`src/rtl/mmio_pkg.sv`:
```
// Shared definitions for the MMIO fabric: RV32 load/store funct3 codes,
// FSM state encoding and the access legality check used at decode.
package mmio_pkg;

    localparam logic [2:0] F3_B  = 3'b000;
    localparam logic [2:0] F3_H  = 3'b001;
    localparam logic [2:0] F3_W  = 3'b010;
    localparam logic [2:0] F3_BU = 3'b100;
    localparam logic [2:0] F3_HU = 3'b101;

    localparam int ERR_CNT_W = 8;

    typedef enum logic [1:0] {
        IDLE,
        WAIT,
        RESP
    } state_t;

    // Reserved funct3 codes or an address not aligned to the access size.
    function automatic logic access_illegal(
        input logic       we,
        input logic [2:0] funct3,
        input logic [1:0] addr_lo
    );
        logic f3_bad;
        logic misaligned;
        if (we) begin
            f3_bad = funct3[2] || (funct3[1:0] == 2'b11);
        end else begin
            f3_bad = (funct3[1:0] == 2'b11) || (funct3 == 3'b110);
        end
        misaligned = ((funct3[1:0] == 2'b01) && addr_lo[0]) ||
                     ((funct3[1:0] == 2'b10) && (addr_lo != 2'b00));
        return f3_bad || misaligned;
    endfunction

endpackage

```
`src/rtl/mmio_if.sv`:
```
// Bus bundles for the fabric: the core-facing request/response port and the
// device-facing one-hot request port with flattened read data.
interface mmio_cpu_if;
    import mmio_pkg::*;

    logic                 cpu_req;
    logic                 cpu_we;
    logic [31:0]          cpu_addr;
    logic [31:0]          cpu_wdata;
    logic [2:0]           cpu_funct3;
    logic                 cpu_stall;
    logic                 cpu_done;
    logic [31:0]          cpu_rdata;
    logic                 cpu_err;
    logic [ERR_CNT_W-1:0] err_cnt;

    modport master (
        output cpu_req, cpu_we, cpu_addr, cpu_wdata, cpu_funct3,
        input  cpu_stall, cpu_done, cpu_rdata, cpu_err, err_cnt
    );

    modport slave (
        input  cpu_req, cpu_we, cpu_addr, cpu_wdata, cpu_funct3,
        output cpu_stall, cpu_done, cpu_rdata, cpu_err, err_cnt
    );
endinterface

interface mmio_dev_if #(
    parameter int NUM_DEV = 4,
    parameter int OFS_W   = 8
);
    logic [NUM_DEV-1:0]    dev_req;
    logic                  dev_we;
    logic [OFS_W-1:0]      dev_addr;
    logic [31:0]           dev_wdata;
    logic [3:0]            dev_be;
    logic [NUM_DEV-1:0]    dev_ready;
    logic [NUM_DEV*32-1:0] dev_rdata;

    modport master (
        output dev_req, dev_we, dev_addr, dev_wdata, dev_be,
        input  dev_ready, dev_rdata
    );

    modport slave (
        input  dev_req, dev_we, dev_addr, dev_wdata, dev_be,
        output dev_ready, dev_rdata
    );
endinterface

```
`src/rtl/mmio_lane.sv`:
```
// RV32 byte-lane handling: store byte enables and lane replication, and load
// byte/halfword extraction with sign or zero extension.
module mmio_lane
    import mmio_pkg::*;
(
    input  logic        we,
    input  logic [2:0]  funct3,
    input  logic [1:0]  addr_lo,
    input  logic [31:0] wdata,
    input  logic [31:0] rdata,
    output logic [3:0]  be,
    output logic [31:0] wdata_rep,
    output logic [31:0] rdata_ext
);

    logic [7:0]  byte_sel;
    logic [15:0] half_sel;

    always_comb begin
        be        = 4'b1111;
        wdata_rep = wdata;
        case (funct3[1:0])
            2'b00: begin
                wdata_rep = {4{wdata[7:0]}};
                if (we) begin
                    be = 4'b0001 << addr_lo;
                end
            end
            2'b01: begin
                wdata_rep = {2{wdata[15:0]}};
                if (we) begin
                    be = addr_lo[1] ? 4'b1100 : 4'b0011;
                end
            end
            default: ;
        endcase
    end

    always_comb begin
        byte_sel = rdata[7:0];
        half_sel = addr_lo[1] ? rdata[31:16] : rdata[15:0];
        case (addr_lo)
            2'd1:    byte_sel = rdata[15:8];
            2'd2:    byte_sel = rdata[23:16];
            2'd3:    byte_sel = rdata[31:24];
            default: ;
        endcase
    end

    always_comb begin
        rdata_ext = rdata;
        case (funct3)
            F3_B:    rdata_ext = {{24{byte_sel[7]}}, byte_sel};
            F3_BU:   rdata_ext = {24'b0, byte_sel};
            F3_H:    rdata_ext = {{16{half_sel[15]}}, half_sel};
            F3_HU:   rdata_ext = {16'b0, half_sel};
            default: ;
        endcase
    end

endmodule

```
`src/rtl/mmio_fabric.sv`:
```
// MMIO fabric between the RV32 core and NUM_DEV peripherals: address decode,
// wait-state handshake with timeout, lane handling and a saturating error count.
module mmio_fabric
    import mmio_pkg::*;
#(
    parameter int NUM_DEV = 4,
    parameter int DATA_W  = 32,
    parameter int SEL_LSB = 8,
    parameter int SEL_W   = 4,
    parameter int OFS_W   = 8,
    parameter int TIMEOUT = 15
) (
    input  logic       clk,
    input  logic       rst,
    mmio_cpu_if.slave  cpu,
    mmio_dev_if.master dev
);

    localparam logic [7:0] TMO_LAST = 8'(TIMEOUT - 1);

    state_t               state_reg, state_next;
    logic                 we_reg;
    logic [2:0]           f3_reg;
    logic [1:0]           lo_reg;
    logic [OFS_W-3:0]     ofs_reg;
    logic [SEL_W-1:0]     idx_reg;
    logic [DATA_W-1:0]    wdata_reg;
    logic [7:0]           tmo_reg, tmo_next;
    logic                 done_reg, done_next;
    logic                 err_reg, err_next;
    logic [DATA_W-1:0]    rdata_reg;
    logic [ERR_CNT_W-1:0] err_cnt_reg;

    logic                 latch_en;
    logic                 rdata_load;
    logic                 req_bad;
    logic [SEL_W-1:0]     cpu_idx;
    logic [NUM_DEV-1:0]   req_vec;
    logic                 sel_ready;
    logic [DATA_W-1:0]    sel_rdata;
    logic [DATA_W-1:0]    ld_data;
    logic [DATA_W-1:0]    st_data;
    logic [3:0]           st_be;
    logic                 unused_addr;

    // Upper address bits above the select field are not decoded.
    assign unused_addr = ^cpu.cpu_addr;

    assign cpu_idx = cpu.cpu_addr[SEL_LSB +: SEL_W];
    assign req_bad = (int'(cpu_idx) >= NUM_DEV) ||
                     access_illegal(cpu.cpu_we, cpu.cpu_funct3, cpu.cpu_addr[1:0]);

    for (genvar gi = 0; gi < NUM_DEV; gi++) begin : g_dev
        assign req_vec[gi] = (state_reg == WAIT) && (idx_reg == SEL_W'(gi));
    end

    // Only the selected device can complete the access; other readies are masked.
    assign sel_ready = |(req_vec & dev.dev_ready);

    always_comb begin
        sel_rdata = '0;
        for (int i = 0; i < NUM_DEV; i++) begin
            if (req_vec[i]) begin
                sel_rdata = sel_rdata | dev.dev_rdata[DATA_W*i +: DATA_W];
            end
        end
    end

    mmio_lane u_lane (
        .we        (we_reg),
        .funct3    (f3_reg),
        .addr_lo   (lo_reg),
        .wdata     (wdata_reg),
        .rdata     (sel_rdata),
        .be        (st_be),
        .wdata_rep (st_data),
        .rdata_ext (ld_data)
    );

    always_comb begin
        state_next = state_reg;
        tmo_next   = tmo_reg;
        latch_en   = 1'b0;
        done_next  = 1'b0;
        err_next   = 1'b0;
        rdata_load = 1'b0;
        unique case (state_reg)
            IDLE: begin
                if (cpu.cpu_req) begin
                    latch_en   = 1'b1;
                    tmo_next   = '0;
                    state_next = req_bad ? RESP : WAIT;
                    done_next  = req_bad;
                    err_next   = req_bad;
                end
            end
            WAIT: begin
                if (sel_ready) begin
                    state_next = RESP;
                    done_next  = 1'b1;
                    rdata_load = 1'b1;
                end else if (tmo_reg == TMO_LAST) begin
                    state_next = RESP;
                    done_next  = 1'b1;
                    err_next   = 1'b1;
                end else begin
                    tmo_next = tmo_reg + 8'd1;
                end
            end
            RESP: begin
                state_next = IDLE;
            end
            default: begin
                state_next = IDLE;
            end
        endcase
    end

    always_ff @(posedge clk) begin
        if (rst) begin
            state_reg   <= IDLE;
            we_reg      <= 1'b0;
            f3_reg      <= '0;
            lo_reg      <= '0;
            ofs_reg     <= '0;
            idx_reg     <= '0;
            wdata_reg   <= '0;
            tmo_reg     <= '0;
            done_reg    <= 1'b0;
            err_reg     <= 1'b0;
            rdata_reg   <= '0;
            err_cnt_reg <= '0;
        end else begin
            state_reg <= state_next;
            tmo_reg   <= tmo_next;
            done_reg  <= done_next;
            err_reg   <= err_next;
            if (latch_en) begin
                we_reg    <= cpu.cpu_we;
                f3_reg    <= cpu.cpu_funct3;
                lo_reg    <= cpu.cpu_addr[1:0];
                ofs_reg   <= cpu.cpu_addr[OFS_W-1:2];
                idx_reg   <= cpu_idx;
                wdata_reg <= cpu.cpu_wdata;
            end
            // Failed accesses return zero so stale data never reaches the core.
            if (done_next) begin
                rdata_reg <= rdata_load ? ld_data : '0;
            end
            if (done_next && err_next && (err_cnt_reg != '1)) begin
                err_cnt_reg <= err_cnt_reg + 1'b1;
            end
        end
    end

    assign dev.dev_req   = req_vec;
    assign dev.dev_we    = (state_reg == WAIT) && we_reg;
    assign dev.dev_addr  = {ofs_reg, 2'b00};
    assign dev.dev_wdata = st_data;
    assign dev.dev_be    = (state_reg == WAIT) ? st_be : 4'b0000;

    assign cpu.cpu_stall = cpu.cpu_req && !done_reg;
    assign cpu.cpu_done  = done_reg;
    assign cpu.cpu_err   = err_reg;
    assign cpu.cpu_rdata = rdata_reg;
    assign cpu.err_cnt   = err_cnt_reg;

endmodule

```
`src/flat_wrapper.sv`:
```
// flat-port wrapper written by rule: the top's interface ports become plain ports
module mmio_fabric_flat import mmio_pkg::*;
#(
    parameter int NUM_DEV = 4,
    parameter int DATA_W  = 32,
    parameter int SEL_LSB = 8,
    parameter int SEL_W   = 4,
    parameter int OFS_W   = 8,
    parameter int TIMEOUT = 15
)
  (clk, rst, cpu_cpu_req, cpu_cpu_we, cpu_cpu_addr, cpu_cpu_wdata, cpu_cpu_funct3, cpu_cpu_stall, cpu_cpu_done, cpu_cpu_rdata, cpu_cpu_err, cpu_err_cnt, dev_dev_req, dev_dev_we, dev_dev_addr, dev_dev_wdata, dev_dev_be, dev_dev_ready, dev_dev_rdata);
  mmio_cpu_if cpu_i ();
  mmio_dev_if #(.NUM_DEV(NUM_DEV), .OFS_W(OFS_W)) dev_i ();
  input  logic clk;
  input  logic rst;
  input wire logic [$bits(cpu_i.cpu_req)-1:0] cpu_cpu_req;
  input wire logic [$bits(cpu_i.cpu_we)-1:0] cpu_cpu_we;
  input wire logic [$bits(cpu_i.cpu_addr)-1:0] cpu_cpu_addr;
  input wire logic [$bits(cpu_i.cpu_wdata)-1:0] cpu_cpu_wdata;
  input wire logic [$bits(cpu_i.cpu_funct3)-1:0] cpu_cpu_funct3;
  output wire logic [$bits(cpu_i.cpu_stall)-1:0] cpu_cpu_stall;
  output wire logic [$bits(cpu_i.cpu_done)-1:0] cpu_cpu_done;
  output wire logic [$bits(cpu_i.cpu_rdata)-1:0] cpu_cpu_rdata;
  output wire logic [$bits(cpu_i.cpu_err)-1:0] cpu_cpu_err;
  output wire logic [$bits(cpu_i.err_cnt)-1:0] cpu_err_cnt;
  output wire logic [$bits(dev_i.dev_req)-1:0] dev_dev_req;
  output wire logic [$bits(dev_i.dev_we)-1:0] dev_dev_we;
  output wire logic [$bits(dev_i.dev_addr)-1:0] dev_dev_addr;
  output wire logic [$bits(dev_i.dev_wdata)-1:0] dev_dev_wdata;
  output wire logic [$bits(dev_i.dev_be)-1:0] dev_dev_be;
  input wire logic [$bits(dev_i.dev_ready)-1:0] dev_dev_ready;
  input wire logic [$bits(dev_i.dev_rdata)-1:0] dev_dev_rdata;
  assign cpu_i.cpu_req = cpu_cpu_req;
  assign cpu_i.cpu_we = cpu_cpu_we;
  assign cpu_i.cpu_addr = cpu_cpu_addr;
  assign cpu_i.cpu_wdata = cpu_cpu_wdata;
  assign cpu_i.cpu_funct3 = cpu_cpu_funct3;
  assign cpu_cpu_stall = cpu_i.cpu_stall;
  assign cpu_cpu_done = cpu_i.cpu_done;
  assign cpu_cpu_rdata = cpu_i.cpu_rdata;
  assign cpu_cpu_err = cpu_i.cpu_err;
  assign cpu_err_cnt = cpu_i.err_cnt;
  assign dev_dev_req = dev_i.dev_req;
  assign dev_dev_we = dev_i.dev_we;
  assign dev_dev_addr = dev_i.dev_addr;
  assign dev_dev_wdata = dev_i.dev_wdata;
  assign dev_dev_be = dev_i.dev_be;
  assign dev_i.dev_ready = dev_dev_ready;
  assign dev_i.dev_rdata = dev_dev_rdata;
  mmio_fabric #(.NUM_DEV(NUM_DEV), .DATA_W(DATA_W), .SEL_LSB(SEL_LSB), .SEL_W(SEL_W), .OFS_W(OFS_W), .TIMEOUT(TIMEOUT)) u_core (.clk(clk), .rst(rst), .cpu(cpu_i), .dev(dev_i));
endmodule
```
`config.mk`:
```
export PLATFORM = asap7
export DESIGN_NAME = mmio_fabric_flat
export DESIGN_NICKNAME = d
export VERILOG_FILES = /design/src/rtl/mmio_pkg.sv /design/src/rtl/mmio_if.sv /design/src/rtl/mmio_lane.sv /design/src/rtl/mmio_fabric.sv /design/src/flat_wrapper.sv
export SDC_FILE = /design/constraint.sdc
export NUM_CORES = 1
export LEC_CHECK = 0
export BUFFER_PORTS_ARGS = -buffer_cell BUFx2_ASAP7_75t_R
export CAP_MARGIN = 30
export CORE_MARGIN = 1
export CORE_UTILIZATION = 35
export CORNER = WC
export DETAILED_ROUTE_END_ITERATION = 7
export GPL_TIMING_DRIVEN = 0
export PLACE_DENSITY_LB_ADDON = 0.08
export SYNTH_ARGS = -nofsm -noshare
export SYNTH_HDL_FRONTEND = slang
export SYNTH_SLANG_ARGS = --single-unit
```
`constraint.sdc`:
```
# times in ps, capacitances in fF
create_clock -name clk -period 880 [get_ports clk]
set_input_delay 176 -clock clk [delete_from_list [all_inputs] [get_ports clk]]
set_output_delay 176 -clock clk [all_outputs]
set_load 1 [all_outputs]
```
==> results of run 1 <==
## layout by cell type (no fill, tap or decap), drive strengths merged, types with 3 or more instances in the layout
master / netlist / layout
BUF: 151 / 434
DFFHQN: 100 / 100
INV: 81 / 83
OA211: 63 / 63
OA21: 59 / 59
AO32: 55 / 55
NAND2: 54 / 54
OR2: 34 / 34
AND3: 26 / 26
AND2: 25 / 25
OR3: 24 / 24
AO221: 23 / 23
AO22: 19 / 19
AO21: 16 / 16
AND4: 12 / 12
OR4: 9 / 9
NOR2: 6 / 6
OR5: 6 / 6
AND5: 6 / 6
OAI21: 6 / 6
XNOR2: 6 / 6
AOI21: 5 / 5
OA31: 4 / 4
OA22: 3 / 3
## layout make-up
class,instances,area (um2),share of cell area (%)
Sequential cell,100,29.2,24.3
Clock buffer,12,1.63,1.36
Tie cell,2,0.0875,0.0730
Timing Repair Buffer,271,19.8,16.5
Inverter,81,3.54,2.96
Tap cell,120,3.50,2.92
Buffer,151,11.6,9.66
Multi-Input combinational cell,467,50.0,41.7
Clock inverter,3,0.525,0.438
## report_power, final
part | switching, mW | total, mW | internal, mW
combinational | 0.0349 | 0.0780 | 0.0418
clock | 0.0376 | 0.0675 | 0.0299
sequential | 0.00330 | 0.115 | 0.111
## worst max-delay path: cells and delay by family, from the launching register on
family,cells,cell delay (ps)
AOI/OAI and AO/OA,2,95
buffers and inverters,4,216
DFF,1,80
and+or+nand+nor,1,22
## metrics by stage
| stage | setup slack [ps] | utilization (%) | hold WS [ps] | cells |
|---|---|---|---|---|
| 4_1_cts | 185 | 45.2 | 97.6 | 1207 |
| 5_1_grt | 164 | 45.2 | 99.9 | 1207 |
| 2_1_floorplan | 315 | - | 97.5 | 801 |
| 3_5_place_dp | 222 | 44.4 | 96.8 | 1192 |
| 6_report | 188 | 45.2 | 97.0 | 1207 |
| 3_3_place_gp | 225 | 44.4 | 97.3 | 1192 |
## cell families (layout without fill, tap and decap cells)
kind of cell / after synthesis / in the layout / share of synthesized area (%)
buf+inv: 232 / 518 / 16.0
simple gates: 203 / 203 / 19.8
other cells: 1 / 2 / 0.0464
compound gates: 256 / 256 / 31.9
xor+xnor: 8 / 8 / 1.36
flops: 100 / 100 / 30.9
## how the worst min path moves through the flow
stage	slack, ps	to	startpoint
after floorplan	97	u_core.tmo_reg[0]	u_core.tmo_reg[0]
after global placement	97	u_core.cpu.cpu_rdata[7]	u_core.cpu.cpu_rdata[7]
after detailed placement	97	u_core.cpu.cpu_rdata[7]	u_core.cpu.cpu_rdata[7]
after CTS	98	u_core.cpu.cpu_rdata[7]	u_core.cpu.cpu_rdata[7]
after global routing	100	u_core.cpu.cpu_rdata[13]	u_core.cpu.cpu_rdata[13]
final	97	u_core.cpu.cpu_rdata[7]	u_core.cpu.cpu_rdata[7]
## layer usage
| layer | vias up | track usage (%) | part of all wire [%] |
|---|---|---|---|
| M1 | 3370 | - | - |
| M2 | 4490 | 23.0 | 38 |
| M3 | 526 | 20.5 | 46 |
| M4 | 176 | 3.60 | 8.9 |
| M5 | 0 | 4.50 | 6.5 |
| M6 | 0 | 0 | 0 |
| M7 | - | 0 | 0 |
==> flow_summary_export.csv, run 1 <==
group,metric,value,unit
critical_path,crit_chain,"BUFx2 -> INVx1 -> BUFx2 -> NAND2x1 -> OA211x2 -> AO21x1 -> BUFx2",
critical_path,crit_type,"reg -> out",
floorplan,fp.dieH,18.4,um
grt,grt_max_degree,17,
outcome,status,"finished, final reports clean",
grt,grt.total_usage,10.5,%
clocking,numCtsBuffers,9,
layout,final_layout_size_suffix_gt1_share,58.7,%
floorplan,die-area,339,um2
detailed_routing,vias_per_cell,7.09,
synthesis,synth.most_common_cell,"BUFx2",
job,maxCapViolCount,0,
power,cellLeakagePower,1650,nW
synthesis,synth-main-ff-cell,"DFFHQNx1",
sta,finalSetupTns,0,ps
critical_path,r2r_start,"u_core.state_reg[0]",
sta,maxSlewViolCount,0,
sta,clock_skew,7.12,ps
critical_path,cp_slowest_stage_delay,80,ps
critical_path,crit_top_cell,"BUFx2",
clocking,postCtsSetupBuffers,0,
sta,rsz0062_at_grt,"no",
critical_path,crit_arrival,516,ps
layout,n_antenna_cell,0,
layout,fin_area,120,um2
critical_path,critPathLaunchType,"register",
layout,n_fill_cell,1532,
sta,timing.fmax,1.44,GHz
clocking,htree_num_levels,3,
clocking,numClockSinks,100,
clocking,insertion_delay,99,ps
critical_path,crit_slowest_cell,"DFFHQNx1",
sta,final-hold-violation-count,0,
detailed_routing,ant_nets,0,
detailed_routing,wl_m3,1430,um
detailed_routing,vias,8562,
detailed_routing,wl_m4,273,um
synthesis,synth.top_cell.area_share,30.9,%
critical_path,crit_end,"dev_dev_wdata[28]",
floorplan,start_util,35.6,%
critical_path,cp-end-kind,"output port",
floorplan,ios,295,
clocking,path_clk_slew,48,ps
layout,syn2layout_area_growth,27.0,%
sta,fin_crit,692,ps
synthesis,synth_area_leader_cell,"DFFHQNx1",
sta,setup_viol,0,
clocking,clockBufferDepth,2,
floorplan,rows,60,
critical_path,cp_max_fo,10,
detailed_routing,wire_per_inst,2.55,um
place,hpwlAfterDp,2500,um
floorplan,dieWidth,18.4,um
critical_path,startpoint,"u_core.f3_reg[0]",
critical_path,regToRegEndpoint,"u_core.cpu.cpu_rdata[21]",
synthesis,async_reset_ff_share,0,%
floorplan,core,265,um2
detailed_routing,first_iter_violations,186,
detailed_routing,firstDrtPassIters,4,
critical_path,r2r_cells,9,
grt,grt_pass1_vias,7816,
synthesis,ys_types,34,
synthesis,syn-instance-count,800,
min_path,hold_path_class,"reg -> reg",
min_path,hold_path_depth,2,
detailed_routing,m2Wirelength,1180,um
sta,worst_slew_pin_slew,140,ps
place,placed_cell_area,118,um2
clocking,cts_tree,"built",
synthesis,ys_top_cells_by_count,"BUFx2, DFFHQNx1, INVx1",
synthesis,synth.top_cells.by_area,"DFFHQNx1, BUFx2, OA211x2",
clocking,postCtsHoldBufs,0,
grt,grt_first_pass_wirelength,4420,um
power,vdd_ir_drop_max,0.828,mV
detailed_routing,drcViolationCount,0,
layout,finalNetCount,1286,
power,power_density,2170,nW/um2
detailed_routing,finalWirelength,3080,um
place,place_congestion,0.586,
synthesis,syn_area,94.3,um2
clocking,cts-root-buf,"BUFx4",
synthesis,ys_ff_latch,100,
place,io_buffers,271,
synthesis,synth-warning-count,1,
sta,slew_headroom,56.3,%
grt,grt-ovfl-total,0,
critical_path,rrSetupSlack,236,ps
synthesis,ys_seq_area_share,30.9,%
synthesis,syn_area_per_cell,0.118,um2
clocking,postCtsResizedCells,0,
sta,fin_crit_sh,78.7,%
critical_path,worstPathRequired,704,ps
power,total_power,261,uW
No activity file was read; power rests on OpenSTA's default activity.
==> run 2, diff against run 1 <==
- clock period: 880 -> 630 ps (I/O delays scaled with it)
==> run 2 against run 1 <==
Compared with the run above: sequential share of layout area hardly changed; sequential cell count unchanged; largest cell class unchanged; combinational power increased by 38%.
==> flow_summary_export.csv, run 2 (synthesis results as in run 1) <==
group,metric,value,unit
clocking,postCtsHoldBufs,0,
critical_path,crit_type,"reg -> reg",
layout,seqCellArea,29.2,um2
clocking,htree_num_levels,3,
detailed_routing,first_iter_violations,178,
critical_path,crit_slowest_cell,"DFFHQNx1",
detailed_routing,finalWirelength,3090,um
min_path,hold_path_class,"in -> reg",
sta,rsz0062_at_grt,"no",
floorplan,start_util,35.6,%
detailed_routing,vias,8622,
sta,setup_viol,0,
detailed_routing,m2Wirelength,1170,um
detailed_routing,wl_m3,1420,um
place,place_congestion,0.586,
critical_path,crit_chain,"BUFx6f -> AND4x1 -> AND3x1 -> BUFx2 -> AO32x1 -> OA31x2 -> AND3x4 -> BUFx3 -> AO221x1 -> AO32x1 -> BUFx2",
layout,n_antenna_cell,0,
grt,grt_max_degree,17,
clocking,path_clk_slew,46,ps
layout,most-common-layout-cells,"BUFx2, DFFHQNx1, INVx1, OA211x2, OA21x2",
layout,multi_input_area,50.1,um2
floorplan,fp.dieH,18.4,um
floorplan,rows,60,
sta,clock_skew,6.86,ps
layout,n_fill_cell,1537,
sta,slew_headroom,57.9,%
sta,final-hold-violation-count,0,
outcome,status,"finished, final reports clean",
clocking,cts_tree,"built",
place,io_buffers,271,
power,total_power,363,uW
grt,grt.total_usage,10.5,%
power,vdd_ir_drop_max,1.16,mV
floorplan,core,265,um2
critical_path,path_buf_inv,4,
detailed_routing,drcViolationCount,0,
place,pre_cts_slack,-6.92,ps
detailed_routing,firstDrtPassIters,5,
floorplan,ios,295,
grt,grt_first_pass_wirelength,4420,um
detailed_routing,ant_nets,0,
layout,final_common_cell,"BUFx2",
critical_path,worstPathRequired,709,ps
power,power_density,3030,nW/um2
sta,timing.fmax,1.65,GHz
clocking,cts-root-buf,"BUFx4",
detailed_routing,vias_per_cell,7.14,
clocking,clockBufferDepth,2,
floorplan,die-area,339,um2
detailed_routing,wire_per_inst,2.56,um
floorplan,dieWidth,18.4,um
layout,final_layout_size_suffix_gt1_share,59.0,%
critical_path,cp-end-kind,"register",
clocking,numClockSinks,100,
layout,finalNetCount,1286,
grt,grt-ovfl-total,0,
clocking,numCtsBuffers,9,
place,hpwlAfterDp,2500,um
critical_path,cp_max_fo,10,
critical_path,cp_slowest_stage_delay,87,ps
sta,fin_crit,607,ps
sta,maxSlewViolCount,0,
detailed_routing,wl_m4,285,um
critical_path,critPathTopFamily,"compound AO/OA/AOI/OAI gates",
grt,grt_pass1_vias,7823,
layout,syn2layout_area_growth,27.2,%
sta,worst_slew_pin_slew,135,ps
critical_path,critPathLaunchType,"register",
sta,worst_slack,22.7,ps
clocking,insertion_delay,98,ps
sta,fin_crit_sh,96.4,%
critical_path,crit_arrival,687,ps
power,cellLeakagePower,1660,nW
job,maxCapViolCount,0,
[run 2: routing by layer]
metal / vias up / part of all wire [%] / track usage, %
M6: 0 / 0 / 0
M3: 573 / 46 / 20.5
M7: - / 0 / 0
M4: 183 / 9.2 / 3.60
M1: 3370 / - / -
M5: 0 / 6.8 / 4.50
M2: 4496 / 38 / 23.1
[run 2: final cells by class]
class,count,share of cell area [%]
Multi-Input combinational cell,467,41.7
Sequential cell,100,24.3
Timing Repair Buffer,272,16.5
Buffer,150,9.70
Inverter,81,2.96
Tap cell,120,2.92
Clock buffer,12,1.36
Clock inverter,3,0.437
Tie cell,2,0.0729
[run 2: worst reg2reg max path, stage delays in order, from the launching register on]
cell      delay, ps
DFFHQNx1         87
BUFx6f           33
AND4x1           56
AND3x1           52
BUFx2            55
AO32x1           59
OA31x2           52
AND3x4           50
BUFx3            43
AO221x1          38
AO32x1           36
BUFx2            27
[run 2: per-stage QoR]
stage | hold slack (ps) | setup TNS [ps] | instance area [um2] | cells | utilization [%]
floorplan | 97.5 | 0 | 94.4 | 801 | -
global placement | 97.3 | -28.5 | 118 | 1192 | 44.4
detailed placement | 96.8 | -48.7 | 118 | 1192 | 44.4
CTS | 50.6 | 0 | 120 | 1208 | 45.3
global route | 49.9 | 0 | 120 | 1207 | 45.3
finish | 56.4 | 0 | 120 | 1207 | 45.3
[run 2: what timing repair did]
item / 4_1_cts / 5_1_grt
setup endpoints to repair: 33 / 20
setup buffers: 1 / 0
resized for setup: 3 / 7
[run 2: final timing paths]
kind                           start  cells after the start                       end  slack (ps)
min                              rst                      2         u_core.tmo_reg[6]          56
max reg2reg      u_core.state_reg[1]                     11  u_core.cpu.cpu_rdata[30]          23
min reg2reg  u_core.cpu.cpu_rdata[7]                      2   u_core.cpu.cpu_rdata[7]          97
max              u_core.state_reg[1]                     11  u_core.cpu.cpu_rdata[30]          23
[run 2: power by group]
group	switching, mW	internal [mW]	total, mW	leakage [nW]
Sequential	0.00458	0.156	0.161	267
Clock	0.0527	0.0418	0.0945	35.1
Combinational	0.0487	0.0583	0.108	1360
==> run 3, diff against run 2 <==
- ABC_AREA: unset -> 1
==> run 3 against run 2 <==
Compared with the run above: routed wire length grew 0.42%; cell count grew 2.3%; clock power decreased by 5.3%; synthesized area grew 3.8%; first-iteration DRC count shrank 35%; die area increased by 3.4%; register-to-register slack better by 12 ps; combinational power down 16%; largest power group unchanged.
==> flow_summary_export.csv, run 3 <==
group,metric,value,unit
outcome,status,"finished, final reports clean",
place,hpwlAfterDp,2530,um
sta,setup_viol,0,
detailed_routing,m2Wirelength,1180,um
synthesis,synth-main-ff-cell,"DFFHQNx1",
floorplan,ios,295,
clocking,cts-root-buf,"BUFx4",
synthesis,ys_top_cells_by_count,"INVx1, DFFHQNx1, OA21x2",
power,vdd_ir_drop_max,1.01,mV
sta,fin_crit,613,ps
critical_path,critPathTopFamily,"buffers and inverters",
min_path,hold_path_depth,2,
synthesis,syn-instance-count,824,
synthesis,async_reset_ff_share,0,%
place,io_buffers,271,
synthesis,synth-warning-count,1,
synthesis,synth_area_leader_cell,"DFFHQNx1",
synthesis,synth.top_cell.area_share,29.8,%
detailed_routing,wl_m4,396,um
synthesis,synth.most_common_cell,"INVx1",
critical_path,critPathLaunchType,"register",
grt,grt_max_degree,20,
sta,timing.fmax,1.63,GHz
floorplan,die-area,351,um2
critical_path,startpoint,"u_core.lo_reg[1]",
sta,finalSetupTns,0,ps
clocking,path_clk_slew,53,ps
synthesis,synth.top_cells.by_area,"DFFHQNx1, OA21x2, AOI21x1",
critical_path,cp_max_fo,10,
layout,most-common-layout-cells,"BUFx2, INVx1, DFFHQNx1, OA21x2",
sta,fin_crit_sh,97.3,%
sta,maxSlewViolCount,0,
detailed_routing,routed.top_layer,"M5",
critical_path,crit_chain,"BUFx2 -> BUFx2 -> AND3x1 -> AO21x1 -> OA21x2 -> BUFx2",
detailed_routing,wl_m3,1400,um
grt,grt_pass1_vias,8108,
grt,grt_first_pass_wirelength,4450,um
detailed_routing,drcViolationCount,0,
detailed_routing,wire_per_inst,2.51,um
critical_path,crit_top_cell,"BUFx2",
critical_path,path_buf_inv,3,
detailed_routing,firstDrtPassIters,4,
synthesis,syn_area_per_cell,0.119,um2
detailed_routing,first_iter_violations,115,
critical_path,r2r_cells,11,
floorplan,rows,61,
critical_path,crit_arrival,487,ps
floorplan,core,275,um2
layout,n_antenna_cell,0,
sta,rsz0062_at_grt,"no",
synthesis,syn_area,97.9,um2
sta,slew_headroom,54.9,%
clocking,insertion_delay,99,ps
clocking,htree_num_levels,3,
layout,final_common_cell,"BUFx2",
sta,worst_slew_pin_slew,144,ps
critical_path,crit_slowest_cell,"DFFHQNx1",
power,power_density,2740,nW/um2
layout,utilization,45.0,%
synthesis,ys_ff_latch,100,
detailed_routing,ant_nets,0,
detailed_routing,vias,8581,
place,place_congestion,0.588,
floorplan,start_util,35.6,%
synthesis,ys_seq_area_share,29.8,%
critical_path,r2r_start,"u_core.idx_reg[0]",
clocking,postCtsHoldBufs,0,
layout,finalNetCount,1311,
synthesis,ys_types,30,
job,maxCapViolCount,0,
place,placed_cell_area,121,um2
critical_path,crit_type,"reg -> out",
floorplan,fp.dieH,18.7,um
layout,final_layout_size_suffix_gt1_share,46.1,%
detailed_routing,finalWirelength,3100,um
clocking,numClockSinks,100,
layout,n_fill_cell,1583,
sta,final-hold-violation-count,0,
clocking,numCtsBuffers,9,
min_path,hold_path_class,"in -> reg",
critical_path,worstPathRequired,504,ps
grt,grt-ovfl-total,0,
clocking,clockBufferDepth,2,
detailed_routing,vias_per_cell,6.95,
critical_path,cp_slowest_stage_delay,82,ps
layout,syn2layout_area_growth,26.3,%
layout,fin_area,124,um2
sta,clock_skew,8.59,ps
critical_path,path_depth,6,
critical_path,cp-end-kind,"output port",
clocking,cts_tree,"built",
floorplan,dieWidth,18.7,um
grt,grt.total_usage,10.4,%
power,cellLeakagePower,1610,nW
min_path,min-delay-start,"cpu_cpu_wdata[12]",
-- run 3: per-stage QoR --
| step | total power, mW | instances | hold WS (ps) | worst slack [ps] |
|---|---|---|---|---|
| after floorplan | 0.222 | 825 | 83.2 | 117 |
| after global placement | 0.256 | 1218 | 85.4 | 37.5 |
| after detailed placement | 0.256 | 1218 | 86.2 | 37.5 |
| after CTS | 0.342 | 1235 | 48.6 | 2.64 |
| after global routing | 0.350 | 1235 | 42.6 | 0.652 |
| final | 0.339 | 1235 | 51.6 | 17.0 |
-- run 3: cell type report --
type,count,area [um2],share of cell area (%)
Multi-Input combinational cell,541,58.4,47.2
Sequential cell,100,29.2,23.6
Timing Repair Buffer,273,19.9,16.1
Buffer,70,5.38,4.35
Inverter,111,4.94,4.00
Tap cell,122,3.56,2.88
Clock buffer,11,1.24,1.00
Clock inverter,5,0.977,0.790
Tie cell,2,0.0875,0.0707
-- run 3: what timing repair did --
action / in CTS / in global routing
endpoints found under the setup margin: 1 / 11
setup buffers: 2 / 0
gates resized for setup: 0 / 4
gates cloned: 0 / 0
hold endpoints to repair: 0 / 0
-- run 3: logic make-up after synthesis --
kind of cell / Yosys count / synth area share [%]
compound gates: 344 / 39.6
simple gates: 191 / 19.0
buf+inv: 182 / 10.6
flops: 100 / 29.8
xor+xnor: 6 / 0.983
other cells: 1 / 0.0447
-- run 3: final timing paths --
path,end,slack [ps]
max,dev_dev_be[1],17
min,u_core.wdata_reg[12],52
max reg2reg,u_core.cpu.cpu_rdata[14],34
min reg2reg,u_core.idx_reg[3],85
-- run 3: power breakdown --
part / internal (mW) / leakage [nW] / switching (mW)
Sequential: 0.155 / 267 / 0.00354
Clock: 0.0330 / 31.7 / 0.0565
Combinational: 0.0431 / 1310 / 0.0466
Total: 0.231 / 1610 / 0.107
-- run 3: worst reg2reg max path, stage by stage, from the launching register on --
cell and delay, ps:
DFFHQNx1 120, INVx2 32, NOR2x2 44, INVx2 25, NOR2x2 52, AO22x2 55
NOR2x2 26, INVx2 31, BUFx3 62, BUFx3 71, OAI21x1 36, AOI21x1 22
-- run 3: layer usage --
layer | track usage, % | vias to the layer above
M4 | 5.05 | 118
M3 | 20.2 | 538
M1 | - | 3362
M2 | 23.2 | 4563
M7 | 0 | -
M6 | 0 | 0
M5 | 2.71 | 0
